## src/rtl/voltage_sampler.sv

```systemverilog
// Periodic ADC0831-style serial conversion feeding the brownout detector's sample bus.
// Optional VOLTAGE_SAMPLER_AVG2_EN: output is the two-sample running average.
module voltage_sampler #(
    parameter int unsigned CLK_DIV       = 4,
    parameter int unsigned SAMPLE_PERIOD = 1000
) (
    input  logic       clk,
    input  logic       rst_n,
    input  logic       en,
    input  logic       adc_dout,
    output logic       adc_cs_n,
    output logic       adc_sclk,
    output logic [7:0] vol_out,
    output logic       bod_strobe,
    output logic       busy,
    output logic       overrun
);

    typedef enum logic [1:0] {IDLE, SETUP, SHIFT, DONE} state_t;

    localparam logic [7:0]  DIV_LAST   = 8'(CLK_DIV - 1);
    localparam logic [15:0] PER_LAST   = 16'(SAMPLE_PERIOD - 1);
    localparam logic [4:0]  PHASE_LAST = 5'd17;    // 9 sclk periods = 18 half phases

    state_t      r_state, w_state_nxt;
    logic [15:0] r_per_cnt;
    logic        r_pending;
    logic [7:0]  r_div_cnt;
    logic [4:0]  r_phase;
    logic [7:0]  r_shift;
    logic        w_tick, w_div_last, w_start, w_abort, w_done;
    logic [7:0]  w_sample;

    assign w_tick     = en && (r_per_cnt == 16'd0);
    assign w_div_last = (r_div_cnt == DIV_LAST);

    always_comb begin
        w_state_nxt = r_state;
        w_start     = 1'b0;
        w_abort     = 1'b0;
        w_done      = 1'b0;
        unique case (r_state)
            IDLE: begin
                if (r_pending && en) begin
                    w_start     = 1'b1;
                    w_state_nxt = SETUP;
                end
            end
            SETUP: begin
                if (!en)             w_abort     = 1'b1;
                else if (w_div_last) w_state_nxt = SHIFT;
            end
            SHIFT: begin
                if (!en)                                      w_abort     = 1'b1;
                else if (w_div_last && r_phase == PHASE_LAST) w_state_nxt = DONE;
            end
            DONE: begin
                if (!en) begin
                    w_abort = 1'b1;
                end else begin
                    w_done      = 1'b1;
                    w_state_nxt = IDLE;
                end
            end
            default: w_state_nxt = IDLE;
        endcase
        if (w_abort) w_state_nxt = IDLE;
    end

    always_ff @(posedge clk or negedge rst_n) begin
        if (!rst_n) r_state <= IDLE;
        else        r_state <= w_state_nxt;
    end

    // Period tick and request bookkeeping
    always_ff @(posedge clk or negedge rst_n) begin
        if (!rst_n) begin
            r_per_cnt <= 16'd0;
            r_pending <= 1'b0;
            overrun   <= 1'b0;
        end else begin
            if (!en)                      r_per_cnt <= 16'd0;
            else if (r_per_cnt == PER_LAST) r_per_cnt <= 16'd0;
            else                          r_per_cnt <= r_per_cnt + 16'd1;
            // NOTE: a tick landing on the start cycle must survive, so set has priority over clear.
            if (w_tick)                  r_pending <= 1'b1;
            else if (w_start || w_abort) r_pending <= 1'b0;
            if (w_tick && r_pending) overrun <= 1'b1;
        end
    end

    always_ff @(posedge clk or negedge rst_n) begin
        if (!rst_n) begin
            adc_cs_n   <= 1'b1;
            adc_sclk   <= 1'b0;
            busy       <= 1'b0;
            bod_strobe <= 1'b0;
            vol_out    <= 8'd0;
            r_div_cnt  <= 8'd0;
            r_phase    <= 5'd0;
            r_shift    <= 8'd0;
        end else begin
            bod_strobe <= 1'b0;
            if (w_start) begin
                adc_cs_n  <= 1'b0;
                busy      <= 1'b1;
                r_div_cnt <= 8'd0;
            end else if (w_abort) begin
                adc_cs_n <= 1'b1;
                adc_sclk <= 1'b0;
                busy     <= 1'b0;
            end else if (r_state == SETUP) begin
                if (w_div_last) begin
                    r_div_cnt <= 8'd0;
                    r_phase   <= 5'd0;
                    adc_sclk  <= 1'b1;
                    r_shift   <= {r_shift[6:0], adc_dout};
                end else begin
                    r_div_cnt <= r_div_cnt + 8'd1;
                end
            end else if (r_state == SHIFT) begin
                if (w_div_last) begin
                    r_div_cnt <= 8'd0;
                    if (r_phase != PHASE_LAST) begin
                        r_phase  <= r_phase + 5'd1;
                        adc_sclk <= ~adc_sclk;
                        // Nine samples into eight bits: the null bit falls off the top.
                        if (!adc_sclk) r_shift <= {r_shift[6:0], adc_dout};
                    end
                end else begin
                    r_div_cnt <= r_div_cnt + 8'd1;
                end
            end else if (w_done) begin
                adc_cs_n   <= 1'b1;
                adc_sclk   <= 1'b0;
                busy       <= 1'b0;
                bod_strobe <= 1'b1;
                vol_out    <= w_sample;
            end
        end
    end

`ifdef VOLTAGE_SAMPLER_AVG2_EN
    logic [7:0] r_hist;
    logic       r_hist_vld;
    logic [8:0] w_sum;

    assign w_sum    = {1'b0, r_hist} + {1'b0, r_shift};
    assign w_sample = r_hist_vld ? w_sum[8:1] : r_shift;

    always_ff @(posedge clk or negedge rst_n) begin
        if (!rst_n) begin
            r_hist     <= 8'd0;
            r_hist_vld <= 1'b0;
        end else if (w_done) begin
            r_hist     <= r_shift;
            r_hist_vld <= 1'b1;
        end else if (w_abort) begin
            r_hist_vld <= 1'b0;
        end
    end
`else
    assign w_sample = r_shift;
`endif

endmodule

```

## config.mk

```make
export PLATFORM = asap7
export DESIGN_NAME = voltage_sampler
export DESIGN_NICKNAME = d
export VERILOG_FILES = /design/src/rtl/voltage_sampler.sv
export SDC_FILE = /design/constraint.sdc
export NUM_CORES = 1
export LEC_CHECK = 0
export BUFFER_PORTS_ARGS = -buffer_cell BUFx4_ASAP7_75t_R
export CORE_ASPECT_RATIO = 1.4
export CORE_UTILIZATION = 65
export CORNER = TC
export CTS_BUF_LIST = BUFx4_ASAP7_75t_R BUFx8_ASAP7_75t_R BUFx16f_ASAP7_75t_R
export DETAILED_ROUTE_END_ITERATION = 8
export PLACE_DENSITY = 0.86
export SYNTH_ARGS = -nofsm -noshare
export SYNTH_HDL_FRONTEND = slang
export SYNTH_SLANG_ARGS = --single-unit
```

## constraint.sdc

```tcl
# times in ps, capacitances in fF
create_clock -name clk -period 540 [get_ports clk]
set_input_delay 54 -clock clk [delete_from_list [all_inputs] [get_ports clk]]
set_output_delay 54 -clock clk [all_outputs]
set_load 3 [all_outputs]
```

After elaboration in Yosys (flattened, before gate mapping)
Cells that the tools add are included.
Cells by class
  add/sub/neg operators: 3
  equality and inequality tests: 21
  muxes and demuxes: 55
  bitwise gates (word level): 5
  reduce and logical (&&, ||, !) cells: 21
Operators by type and width (count)
  $mux 8: 11
  $mux 16: 2
  $mux 1: 29
  $ne 3x3->1 const B: 9
  $mux 5: 5
  $add 16x1->16 const B: 1
  $eq 16x10->1 const B: 1
  $logic_not 16->1: 1
  $mux 2: 7
  $reduce_and 6->1: 2
  $reduce_and 5->1: 2
  $add 8x1->8 const B: 1
  $eq 8x2->1 const B: 1
  $pmux 2 s4: 1
  $reduce_and 7->1: 1
  $ne 2x2->1 const B: 3
  $reduce_bool 2->1: 3
  $reduce_bool 3->1: 2
  $add 5x1->5 const B: 1
  $eq 5x5->1 const B: 1
  $ne 5x5->1 const B: 1
  $not 1->1: 5
  $eq 2x2->1 const B: 2
  $logic_and 1x1->1: 4
  other kinds (9): 9
Word-level totals
  register bits after elaboration: 53
  input port bits: 4
  output and inout bits: 13
  word-level logic and storage cells: 117

Logic depth before layout (Yosys ltp)
Gate-level depths: netlist (run 1).
  word-level depth: 7
  depth in mapped cells: 7
  depth with buffers taken out: 5

Worst setup path after synthesis (run 1)
No wires, ideal clock.
  kind: reg-to-reg
  start: reg r_per_cnt[1]
  end: reg r_per_cnt[14]
  arrival time: 294.1 ps
  data required time: 521.5 ps
  path slack: 227.4 ps
  cell stages (with the launch flop): 6
  path buffers: 0
  period minus slack after synthesis: 312.6 ps
  cells stage by stage: DFFASRHQNx1 OR5x1 OR3x1 OR5x1 XOR2x2 AND2x4
Between the ends
  word-level cells in the longest chain between the ends: 3
  elaborated cells on any way between the ends: 4
  classes of those cells: add/sub: 1; eq/ne: 1; mux: 2
RTL lines
  start: declaration: RTL line 26  | logic [15:0] r_per_cnt;
  start signal: assignment: RTL line 84  | else r_per_cnt <= r_per_cnt + 16'd1;
  $add 16x1->16 / $eq 16x10->1 (equally long branches): RTL line 84, 83
  $mux 16 (*): RTL line 83  | else if (r_per_cnt == PER_LAST) r_per_cnt <= 16'd0;
  $mux 16 (*): RTL line 82  | if (!en) r_per_cnt <= 16'd0;
Every way passes the cells marked *; elsewhere a longest branch is shown, timed or not.
A chain may end at the register's enable or synchronous reset.

Final worst setup path (run 1)
Same ends and word-level chain as after synthesis.

==> results of run 1 <==
[path summary, 6_finish.rpt]
path	startpoint	to	slack, ps	cells past startpoint
max reg2reg	r_per_cnt[1]	r_per_cnt[14]	205	5
max	r_per_cnt[1]	r_per_cnt[14]	205	5
min reg2reg	r_shift[7]	r_shift[7]	61	1
max in group asynchronous	rst_n	adc_cs_n	458	1
min	rst_n	vol_out[1]	13	1
min in group clk	adc_dout	r_shift[0]	21	2
[where the power goes]
group	switching (uW)	internal (uW)	total [uW]	leakage (uW)
registers	15.9	104	120	0.00848
clock network	36.4	18.8	55.2	0.000801
logic	37.5	38.2	75.7	0.0229
[sequential cells by signal, summed over array words and instances (netlist names)]
register and flops:
r_per_cnt 16, adc_cs_n 1, r_phase 5, bod_strobe 1
adc_sclk 1, r_div_cnt 8, busy 1, r_pending 1
overrun 1, vol_out 8, r_shift 8, r_state 2
[placed cells by master, fill, tap and decap left out]
cell | synthesis | routed
AO21x1_ASAP7_75t_R | 12 | 12
AND3x1_ASAP7_75t_R | 27 | 27
AO32x1_ASAP7_75t_R | 3 | 3
AND3x2_ASAP7_75t_R | 1 | 1
OR4x1_ASAP7_75t_R | 6 | 6
AND4x1_ASAP7_75t_R | 6 | 6
AO22x1_ASAP7_75t_R | 3 | 3
XNOR2x2_ASAP7_75t_R | 2 | 2
XOR2x2_ASAP7_75t_R | 8 | 8
BUFx4_ASAP7_75t_R | 0 | 21
OR2x2_ASAP7_75t_R | 4 | 4
INVx4_ASAP7_75t_R | 0 | 1
NOR3x1_ASAP7_75t_R | 1 | 1
OA211x2_ASAP7_75t_R | 1 | 1
OR3x1_ASAP7_75t_R | 10 | 10
AND5x1_ASAP7_75t_R | 2 | 2
NOR2x1_ASAP7_75t_R | 4 | 4
OR5x1_ASAP7_75t_R | 4 | 4
OA21x2_ASAP7_75t_R | 13 | 13
AND2x4_ASAP7_75t_R | 1 | 1
NAND3x1_ASAP7_75t_R | 1 | 1
TIEHIx1_ASAP7_75t_R | 1 | 53
AOI211x1_ASAP7_75t_R | 1 | 1
NAND2x1_ASAP7_75t_R | 25 | 25
AOI21x1_ASAP7_75t_R | 8 | 8
INVx2_ASAP7_75t_R | 0 | 2
INVx1_ASAP7_75t_R | 24 | 24
DFFASRHQNx1_ASAP7_75t_R | 53 | 53
OAI21x1_ASAP7_75t_R | 7 | 7
AND2x2_ASAP7_75t_R | 15 | 15
[per-stage QoR]
step | utilization, % | total power (uW) | instance area, um2
after CTS | 77.6 | 251 | 44.4
final | 77.6 | 251 | 44.4
after global routing | 77.6 | 259 | 44.4
after floorplan | - | 180 | 40.7
after detailed placement | 76.3 | 198 | 43.7
after global placement | 76.3 | 197 | 43.7
[Yosys cell counts]
cell type	instances	area [um2]
OR4x1_ASAP7_75t_R	6	0.612
AOI211x1_ASAP7_75t_R	1	0.175
AO22x1_ASAP7_75t_R	3	0.394
AO21x1_ASAP7_75t_R	12	1.05
AND2x4_ASAP7_75t_R	1	0.146
AO32x1_ASAP7_75t_R	3	0.350
OR2x2_ASAP7_75t_R	4	0.350
AND2x2_ASAP7_75t_R	15	1.31
NOR3x1_ASAP7_75t_R	1	0.160
AOI21x1_ASAP7_75t_R	8	0.933
BUFx2_ASAP7_75t_R	7	0.510
AND5x1_ASAP7_75t_R	2	0.233
AND3x2_ASAP7_75t_R	1	0.102
TIEHIx1_ASAP7_75t_R	1	0.0437
AND3x1_ASAP7_75t_R	27	2.36
XOR2x2_ASAP7_75t_R	8	1.28
AND4x1_ASAP7_75t_R	6	0.612
NAND2x1_ASAP7_75t_R	25	2.19
OR5x1_ASAP7_75t_R	4	0.467
OR3x1_ASAP7_75t_R	10	0.875
OA211x2_ASAP7_75t_R	1	0.117
OA21x2_ASAP7_75t_R	13	1.33
NOR2x1_ASAP7_75t_R	4	0.350
XNOR2x2_ASAP7_75t_R	2	0.321
NAND3x1_ASAP7_75t_R	1	0.160
OAI21x1_ASAP7_75t_R	7	0.816
DFFASRHQNx1_ASAP7_75t_R	53	20.1
INVx1_ASAP7_75t_R	24	1.05
[metal layers]
layer,part of all wire [%],vias to the layer above
M7,0,-
M6,0,0
M5,2.0,0
M4,7.1,14
M3,57,109
M2,33,1401
M1,-,941
[final cells by class]
type / count / area (um2)
tie cells: 53 / 2.32
clock buffers: 5 / 0.510
inverters: 24 / 1.05
fillers: 307 / 12.8
repair buffers: 16 / 1.63
well taps: 66 / 1.92
flip-flops and latches: 53 / 20.1
clock inverters: 3 / 0.204
multi-input cells: 165 / 16.7
[cell families (layout without fill, tap and decap cells)]
| logic type | count (synthesis) | in the layout | share of synthesized area (%) |
|---|---|---|---|
| xor gates and xnor gates | 10 | 10 | 4.18 |
| other | 1 | 53 | 0.114 |
| buffers and inverters | 31 | 48 | 4.06 |
| DFF | 53 | 53 | 52.3 |
| AOI/OAI and AO/OA | 48 | 48 | 13.4 |
| and+or+nand+nor | 107 | 107 | 25.9 |
==> impl_metrics.prom, run 1 <==
# TYPE chip_impl_metric gauge
chip_impl_info{name="status",value="completed"} 1
chip_impl_metric{name="diodes",unit=""} 0
chip_impl_metric{name="antenna_violating_nets_post_route",unit=""} 0
chip_impl_metric{name="m2Wirelength",unit="um"} 196
chip_impl_metric{name="syn-instance-count",unit=""} 250
chip_impl_metric{name="die_area",unit="um2"} 94.2
chip_impl_info{name="cp-end-kind",value="flip-flop"} 1
chip_impl_metric{name="seq_area_frac_synth",unit="%"} 52.3
chip_impl_metric{name="synth_warnings",unit=""} 1
chip_impl_metric{name="cts_inserted_buffers",unit=""} 5
chip_impl_metric{name="grt_max_degree",unit=""} 54
chip_impl_metric{name="post-route-drc-count",unit=""} 0
chip_impl_metric{name="grt_util_m3",unit="%"} 18.9
chip_impl_metric{name="syn_area_per_cell",unit="um2"} 0.154
chip_impl_metric{name="finalSetupViolations",unit=""} 0
chip_impl_info{name="type_of_the_most_critical_hold_path",value="in2async"} 1
chip_impl_info{name="clockRootBuffer",value="BUFx4_ASAP7_75t_R"} 1
chip_impl_metric{name="clock_skew",unit="ps"} 4.17
chip_impl_metric{name="detailedPlace.worstSlack",unit="ps"} 212
chip_impl_metric{name="fp.coreArea",unit="um2"} 57.3
chip_impl_metric{name="gr-total-overflow",unit=""} 0
chip_impl_metric{name="cap_viol_max_count",unit=""} 0
chip_impl_metric{name="place.port_buffers",unit=""} 16
chip_impl_metric{name="worst_skew_pair_later_pin_latency",unit="ps"} 59
chip_impl_info{name="cts_tree",value="done"} 1
chip_impl_info{name="grt.busiest_layer",value="M3"} 1
chip_impl_metric{name="max_freq",unit="GHz"} 2.98
chip_impl_metric{name="post_synth_num_cell_types",unit=""} 28
chip_impl_metric{name="crit_path_max_incr_delay",unit="ps"} 82
chip_impl_metric{name="m4_layer_wire_length_in_the_routed_design",unit="um"} 42
chip_impl_metric{name="share_of_cells_above_drive_strength_1",unit="%"} 21.6
chip_impl_metric{name="synth_area",unit="um2"} 38.4
chip_impl_info{name="grt_setup_unrepaired",value="false"} 1
chip_impl_metric{name="vias",unit=""} 2465
chip_impl_metric{name="via_per_inst",unit=""} 6.40
chip_impl_metric{name="worst_slew_pin_slew",unit="ps"} 130
chip_impl_info{name="cpLargestDelayFamily",value="simple AND/OR/NAND/NOR gates"} 1
chip_impl_metric{name="dp.cells",unit=""} 377
chip_impl_metric{name="stdcell_count",unit=""} 385
chip_impl_metric{name="die_h",unit="um"} 11.1
chip_impl_metric{name="final_hold_viol_count",unit=""} 0
chip_impl_metric{name="drt-pass1-iter-count",unit=""} 2
chip_impl_metric{name="cp_data_required_time",unit="ps"} 582
chip_impl_metric{name="cp_num_buf_inv",unit=""} 0
chip_impl_metric{name="cts-hold-fix-buffers",unit=""} 0
chip_impl_info{name="element_type_at_the_critical_path_start",value="flip-flop"} 1
chip_impl_metric{name="detail_route.wl_per_cell",unit="um"} 1.54
chip_impl_metric{name="cts_setup_buffers",unit=""} 0
chip_impl_metric{name="core.rowCount",unit=""} 33
chip_impl_metric{name="layout_setup_ws",unit="ps"} 205
chip_impl_metric{name="power.density_cell_area",unit="nW/um2"} 5640
chip_impl_metric{name="leakage",unit="uW"} 0.0321
chip_impl_metric{name="finalCriticalPeriod",unit="ps"} 335
chip_impl_metric{name="fraction_of_the_cycle_the_final_worst_path_needs",unit="%"} 62.1
chip_impl_metric{name="first_global_vias",unit=""} 2288
chip_impl_metric{name="finalWirelength",unit="um"} 591
chip_impl_metric{name="vdd.ir_drop.worst",unit="V"} 0.00201
chip_impl_metric{name="cts_buffer_depth",unit=""} 2
chip_impl_metric{name="io-pin-count",unit=""} 17
chip_impl_metric{name="max-slew-margin-rel",unit="%"} 59.3
chip_impl_metric{name="routed-wl-m3",unit="um"} 339
chip_impl_metric{name="initial_drc_count",unit=""} 70
chip_impl_metric{name="initial_utilization",unit="%"} 67.0
chip_impl_metric{name="groute.layer.m4.usage",unit="%"} 2.11
chip_impl_metric{name="groute.layer.m2.usage",unit="%"} 17.1
chip_impl_metric{name="finalNetCount",unit=""} 322
chip_impl_info{name="crit_top_cell",value="OR5x1_ASAP7_75t_R"} 1
chip_impl_metric{name="place.detailed.hpwl",unit="um"} 445
chip_impl_metric{name="total_of_flip_flops_plus_latches_after_synthesis",unit=""} 53
chip_impl_metric{name="clkSlewWorstSetupHoldPaths",unit="ps"} 29
chip_impl_metric{name="slew_limit_fails",unit=""} 0
chip_impl_metric{name="biggest_fanout_along_the_worst_timing_path",unit=""} 5
chip_impl_metric{name="gp_congestion",unit=""} 0.550
chip_impl_metric{name="floorplan.die.width",unit="um"} 8.50
chip_impl_metric{name="cts_htree_levels",unit=""} 2
chip_impl_metric{name="sink_count_of_the_clock_tree",unit=""} 53
chip_impl_metric{name="whs",unit="ps"} 12.6
chip_impl_metric{name="gr-usage-all-layers",unit="%"} 8.34
chip_impl_metric{name="post_cts_resized",unit=""} 0
chip_impl_metric{name="syn_to_final_growth",unit="%"} 15.7
chip_impl_info{name="cp_cell_sequence",value="OR5x1 -> OR3x1 -> OR5x1 -> XOR2x2 -> AND2x4"} 1
chip_impl_info{name="slowest_stage",value="DFFASRHQNx1_ASAP7_75t_R"} 1
chip_impl_metric{name="grt_pass1_wl",unit="um"} 1010
chip_impl_metric{name="setup_tns",unit="ps"} 0
chip_impl_info{name="path_class",value="reg2reg"} 1
chip_impl_metric{name="critical_path_arrival",unit="ps"} 378
(Power assumes the default switching activity.)
==> inputs of run 2 (changes only) <==
- CORE_UTILIZATION: 65 -> 60
- PLACE_DENSITY: 0.86 -> 0.81
- clock period: 540 -> 315 ps (I/O delays scaled with it)
==> run 2 against run 1 <==
Against the previous run:
- register-to-register slack lost 190 ps
- fmax up 13%
- design area is 3.6% higher
- sequential share of layout area down 1.6 points
- wire length up 5.4%
- clock power is 81% higher
- combinational power increased by 88%
- flip-flop and latch count unchanged
- largest power group unchanged
==> impl_metrics.prom, run 2 (same netlist as run 1, synthesis figures left out) <==
# TYPE chip_impl_metric gauge
chip_impl_metric{name="via_per_inst",unit=""} 6.28
chip_impl_metric{name="core.rowCount",unit=""} 34
chip_impl_metric{name="place.detailed.hpwl",unit="um"} 481
chip_impl_metric{name="worst_skew_pair_later_pin_latency",unit="ps"} 59
chip_impl_info{name="cts_tree",value="done"} 1
chip_impl_metric{name="multi_input_area",unit="um2"} 16.7
chip_impl_metric{name="power.density_cell_area",unit="nW/um2"} 9620
chip_impl_metric{name="fraction_of_the_cycle_the_final_worst_path_needs",unit="%"} 94.2
chip_impl_metric{name="gr-total-overflow",unit=""} 0
chip_impl_metric{name="cts_inserted_buffers",unit=""} 5
chip_impl_metric{name="syn_to_final_growth",unit="%"} 19.9
chip_impl_metric{name="slew_limit_fails",unit=""} 0
chip_impl_metric{name="detail_route.wl_per_cell",unit="um"} 1.54
chip_impl_metric{name="post_cts_resized",unit=""} 0
chip_impl_info{name="element_type_at_the_critical_path_start",value="flip-flop"} 1
chip_impl_metric{name="leakage",unit="uW"} 0.0351
chip_impl_info{name="cpLargestDelayFamily",value="simple AND/OR/NAND/NOR gates"} 1
chip_impl_metric{name="largest_register_ff_count",unit=""} 16
chip_impl_metric{name="grt_pass1_wl",unit="um"} 1060
chip_impl_info{name="grt_setup_unrepaired",value="false"} 1
chip_impl_metric{name="grt_max_degree",unit=""} 54
chip_impl_metric{name="io-pin-count",unit=""} 17
chip_impl_metric{name="final.fill_count",unit=""} 321
chip_impl_metric{name="sink_count_of_the_clock_tree",unit=""} 53
chip_impl_info{name="status",value="completed"} 1
chip_impl_metric{name="max_freq",unit="GHz"} 3.37
chip_impl_metric{name="diodes",unit=""} 0
chip_impl_metric{name="drt-pass1-iter-count",unit=""} 3
chip_impl_metric{name="m4_layer_wire_length_in_the_routed_design",unit="um"} 43
chip_impl_metric{name="floorplan.die.width",unit="um"} 8.76
chip_impl_metric{name="clock_skew",unit="ps"} 4.22
chip_impl_metric{name="cts-hold-fix-buffers",unit=""} 2
chip_impl_metric{name="final-seq-area",unit="um2"} 20.1
chip_impl_metric{name="worst_slew_pin_slew",unit="ps"} 125
chip_impl_metric{name="antenna_violating_nets_post_route",unit=""} 0
chip_impl_metric{name="stdcell_count",unit=""} 404
chip_impl_info{name="dr.max_layer_used",value="M5"} 1
chip_impl_metric{name="cp_num_buf_inv",unit=""} 0
chip_impl_metric{name="setup_tns",unit="ps"} 0
chip_impl_metric{name="gp_congestion",unit=""} 0.534
chip_impl_info{name="cp_cell_sequence",value="OR5x1 -> OR3x1 -> OR5x1 -> XOR2x2 -> AND2x4"} 1
chip_impl_metric{name="clkSlewWorstSetupHoldPaths",unit="ps"} 30
chip_impl_metric{name="share_of_cells_above_drive_strength_1",unit="%"} 25.6
chip_impl_info{name="max_flop_register",value="r_per_cnt"} 1
chip_impl_metric{name="place.port_buffers",unit=""} 16
chip_impl_metric{name="cap_viol_max_count",unit=""} 0
chip_impl_metric{name="crit_path_max_incr_delay",unit="ps"} 71
chip_impl_metric{name="initial_drc_count",unit=""} 45
chip_impl_info{name="type_of_the_most_critical_hold_path",value="in2async"} 1
chip_impl_metric{name="whs",unit="ps"} 2.96
chip_impl_metric{name="finalCriticalPeriod",unit="ps"} 297
chip_impl_metric{name="finalNetCount",unit=""} 339
chip_impl_metric{name="vias",unit=""} 2538
chip_impl_metric{name="post-route-drc-count",unit=""} 0
chip_impl_metric{name="dp.cells",unit=""} 394
chip_impl_metric{name="fp.coreArea",unit="um2"} 61.5
chip_impl_metric{name="die_h",unit="um"} 11.5
chip_impl_metric{name="biggest_fanout_along_the_worst_timing_path",unit=""} 4
chip_impl_metric{name="cts_buffer_depth",unit=""} 2
chip_impl_metric{name="first_global_vias",unit=""} 2495
chip_impl_info{name="slowest_stage",value="DFFASRHQNx1_ASAP7_75t_R"} 1
chip_impl_info{name="layout.cells.most_common_list",value="53 x DFFASRHQNx1_ASAP7_75t_R, 53 x TIEHIx1_ASAP7_75t_R, 27 x AND3x1_ASAP7_75t_R"} 1
chip_impl_metric{name="die_area",unit="um2"} 100
chip_impl_info{name="clockRootBuffer",value="BUFx4_ASAP7_75t_R"} 1
chip_impl_metric{name="final_hold_viol_count",unit=""} 0
chip_impl_metric{name="routed-wl-m3",unit="um"} 363
chip_impl_metric{name="finalSetupViolations",unit=""} 0
chip_impl_metric{name="gr-usage-all-layers",unit="%"} 8.00
chip_impl_metric{name="m2Wirelength",unit="um"} 205
chip_impl_metric{name="cp_data_required_time",unit="ps"} 359
chip_impl_metric{name="finalWirelength",unit="um"} 623
chip_impl_metric{name="cts_htree_levels",unit=""} 2
chip_impl_info{name="cp-end-kind",value="flip-flop"} 1
chip_impl_metric{name="critical_path_arrival",unit="ps"} 340
chip_impl_metric{name="initial_utilization",unit="%"} 62.5
chip_impl_metric{name="vdd.ir_drop.worst",unit="V"} 0.00300
chip_impl_info{name="path_class",value="reg2reg"} 1
chip_impl_info{name="crit_top_cell",value="OR5x1_ASAP7_75t_R"} 1
chip_impl_metric{name="cts_setup_buffers",unit=""} 0
chip_impl_metric{name="max-slew-margin-rel",unit="%"} 60.9
## run 2: changes by cell type in the layout (fill, tap and decap cells not counted)
cell / change
INVx3_ASAP7_75t_R: +1
INVx5_ASAP7_75t_R: +1
INVx2_ASAP7_75t_R: -2
INVx4_ASAP7_75t_R: -1
BUFx3_ASAP7_75t_R: +15
BUFx2_ASAP7_75t_R: +2
BUFx4_ASAP7_75t_R: +1
## run 2: routing by layer
layer,GRT usage (%),up-vias
M6,0,0
M2,16.1,1411
M7,0,-
M5,1.74,0
M1,-,975
M4,1.68,13
M3,19.0,139
## run 2: cell type report
class,instances,area share (%)
flip-flops and latches,53,43.7
multi-input cells,165,36.3
repair buffers,33,6.72
tie cells,53,5.04
well taps,68,4.31
inverters,24,2.28
clock buffers,6,1.33
clock inverters,2,0.380
## run 2: stage by stage
| stage | power, uW | worst slack, ps | util [%] | area [um2] |
|---|---|---|---|---|
| detailed placement | 347 | 24.7 | 73.3 | 45.1 |
| floorplan | 309 | 2.41 | - | 40.7 |
| CTS | 444 | 18.9 | 74.9 | 46.0 |
| global placement | 345 | 29.4 | 73.3 | 45.1 |
| global route | 459 | 14.5 | 74.9 | 46.0 |
| finish | 443 | 18.3 | 74.9 | 46.0 |
## run 2: worst paths after layout
check                                  start       endpoint  slack, ps  cells after the start
worst min-delay path                   rst_n        overrun          3                      2
worst max register to register  r_per_cnt[4]  r_per_cnt[14]         18                      5
min in group clk                          en  r_per_cnt[12]         14                      3
max in group asynchronous              rst_n       adc_cs_n        255                      2
worst min register to register    r_shift[7]     r_shift[7]         59                      1
worst max-delay path            r_per_cnt[4]  r_per_cnt[14]         18                      5
## run 2: worst register-to-register path: stages, from the launching register on
cell                     delay, ps
DFFASRHQNx1_ASAP7_75t_R         71
OR5x1_ASAP7_75t_R               51
OR3x1_ASAP7_75t_R               36
OR5x1_ASAP7_75t_R               63
XOR2x2_ASAP7_75t_R              42
AND2x4_ASAP7_75t_R              18
## run 2: report_power, final
group	internal [uW]	switching [uW]
combinational	71.3	70.6
sequential	178	22.9
clock	37.9	62.0
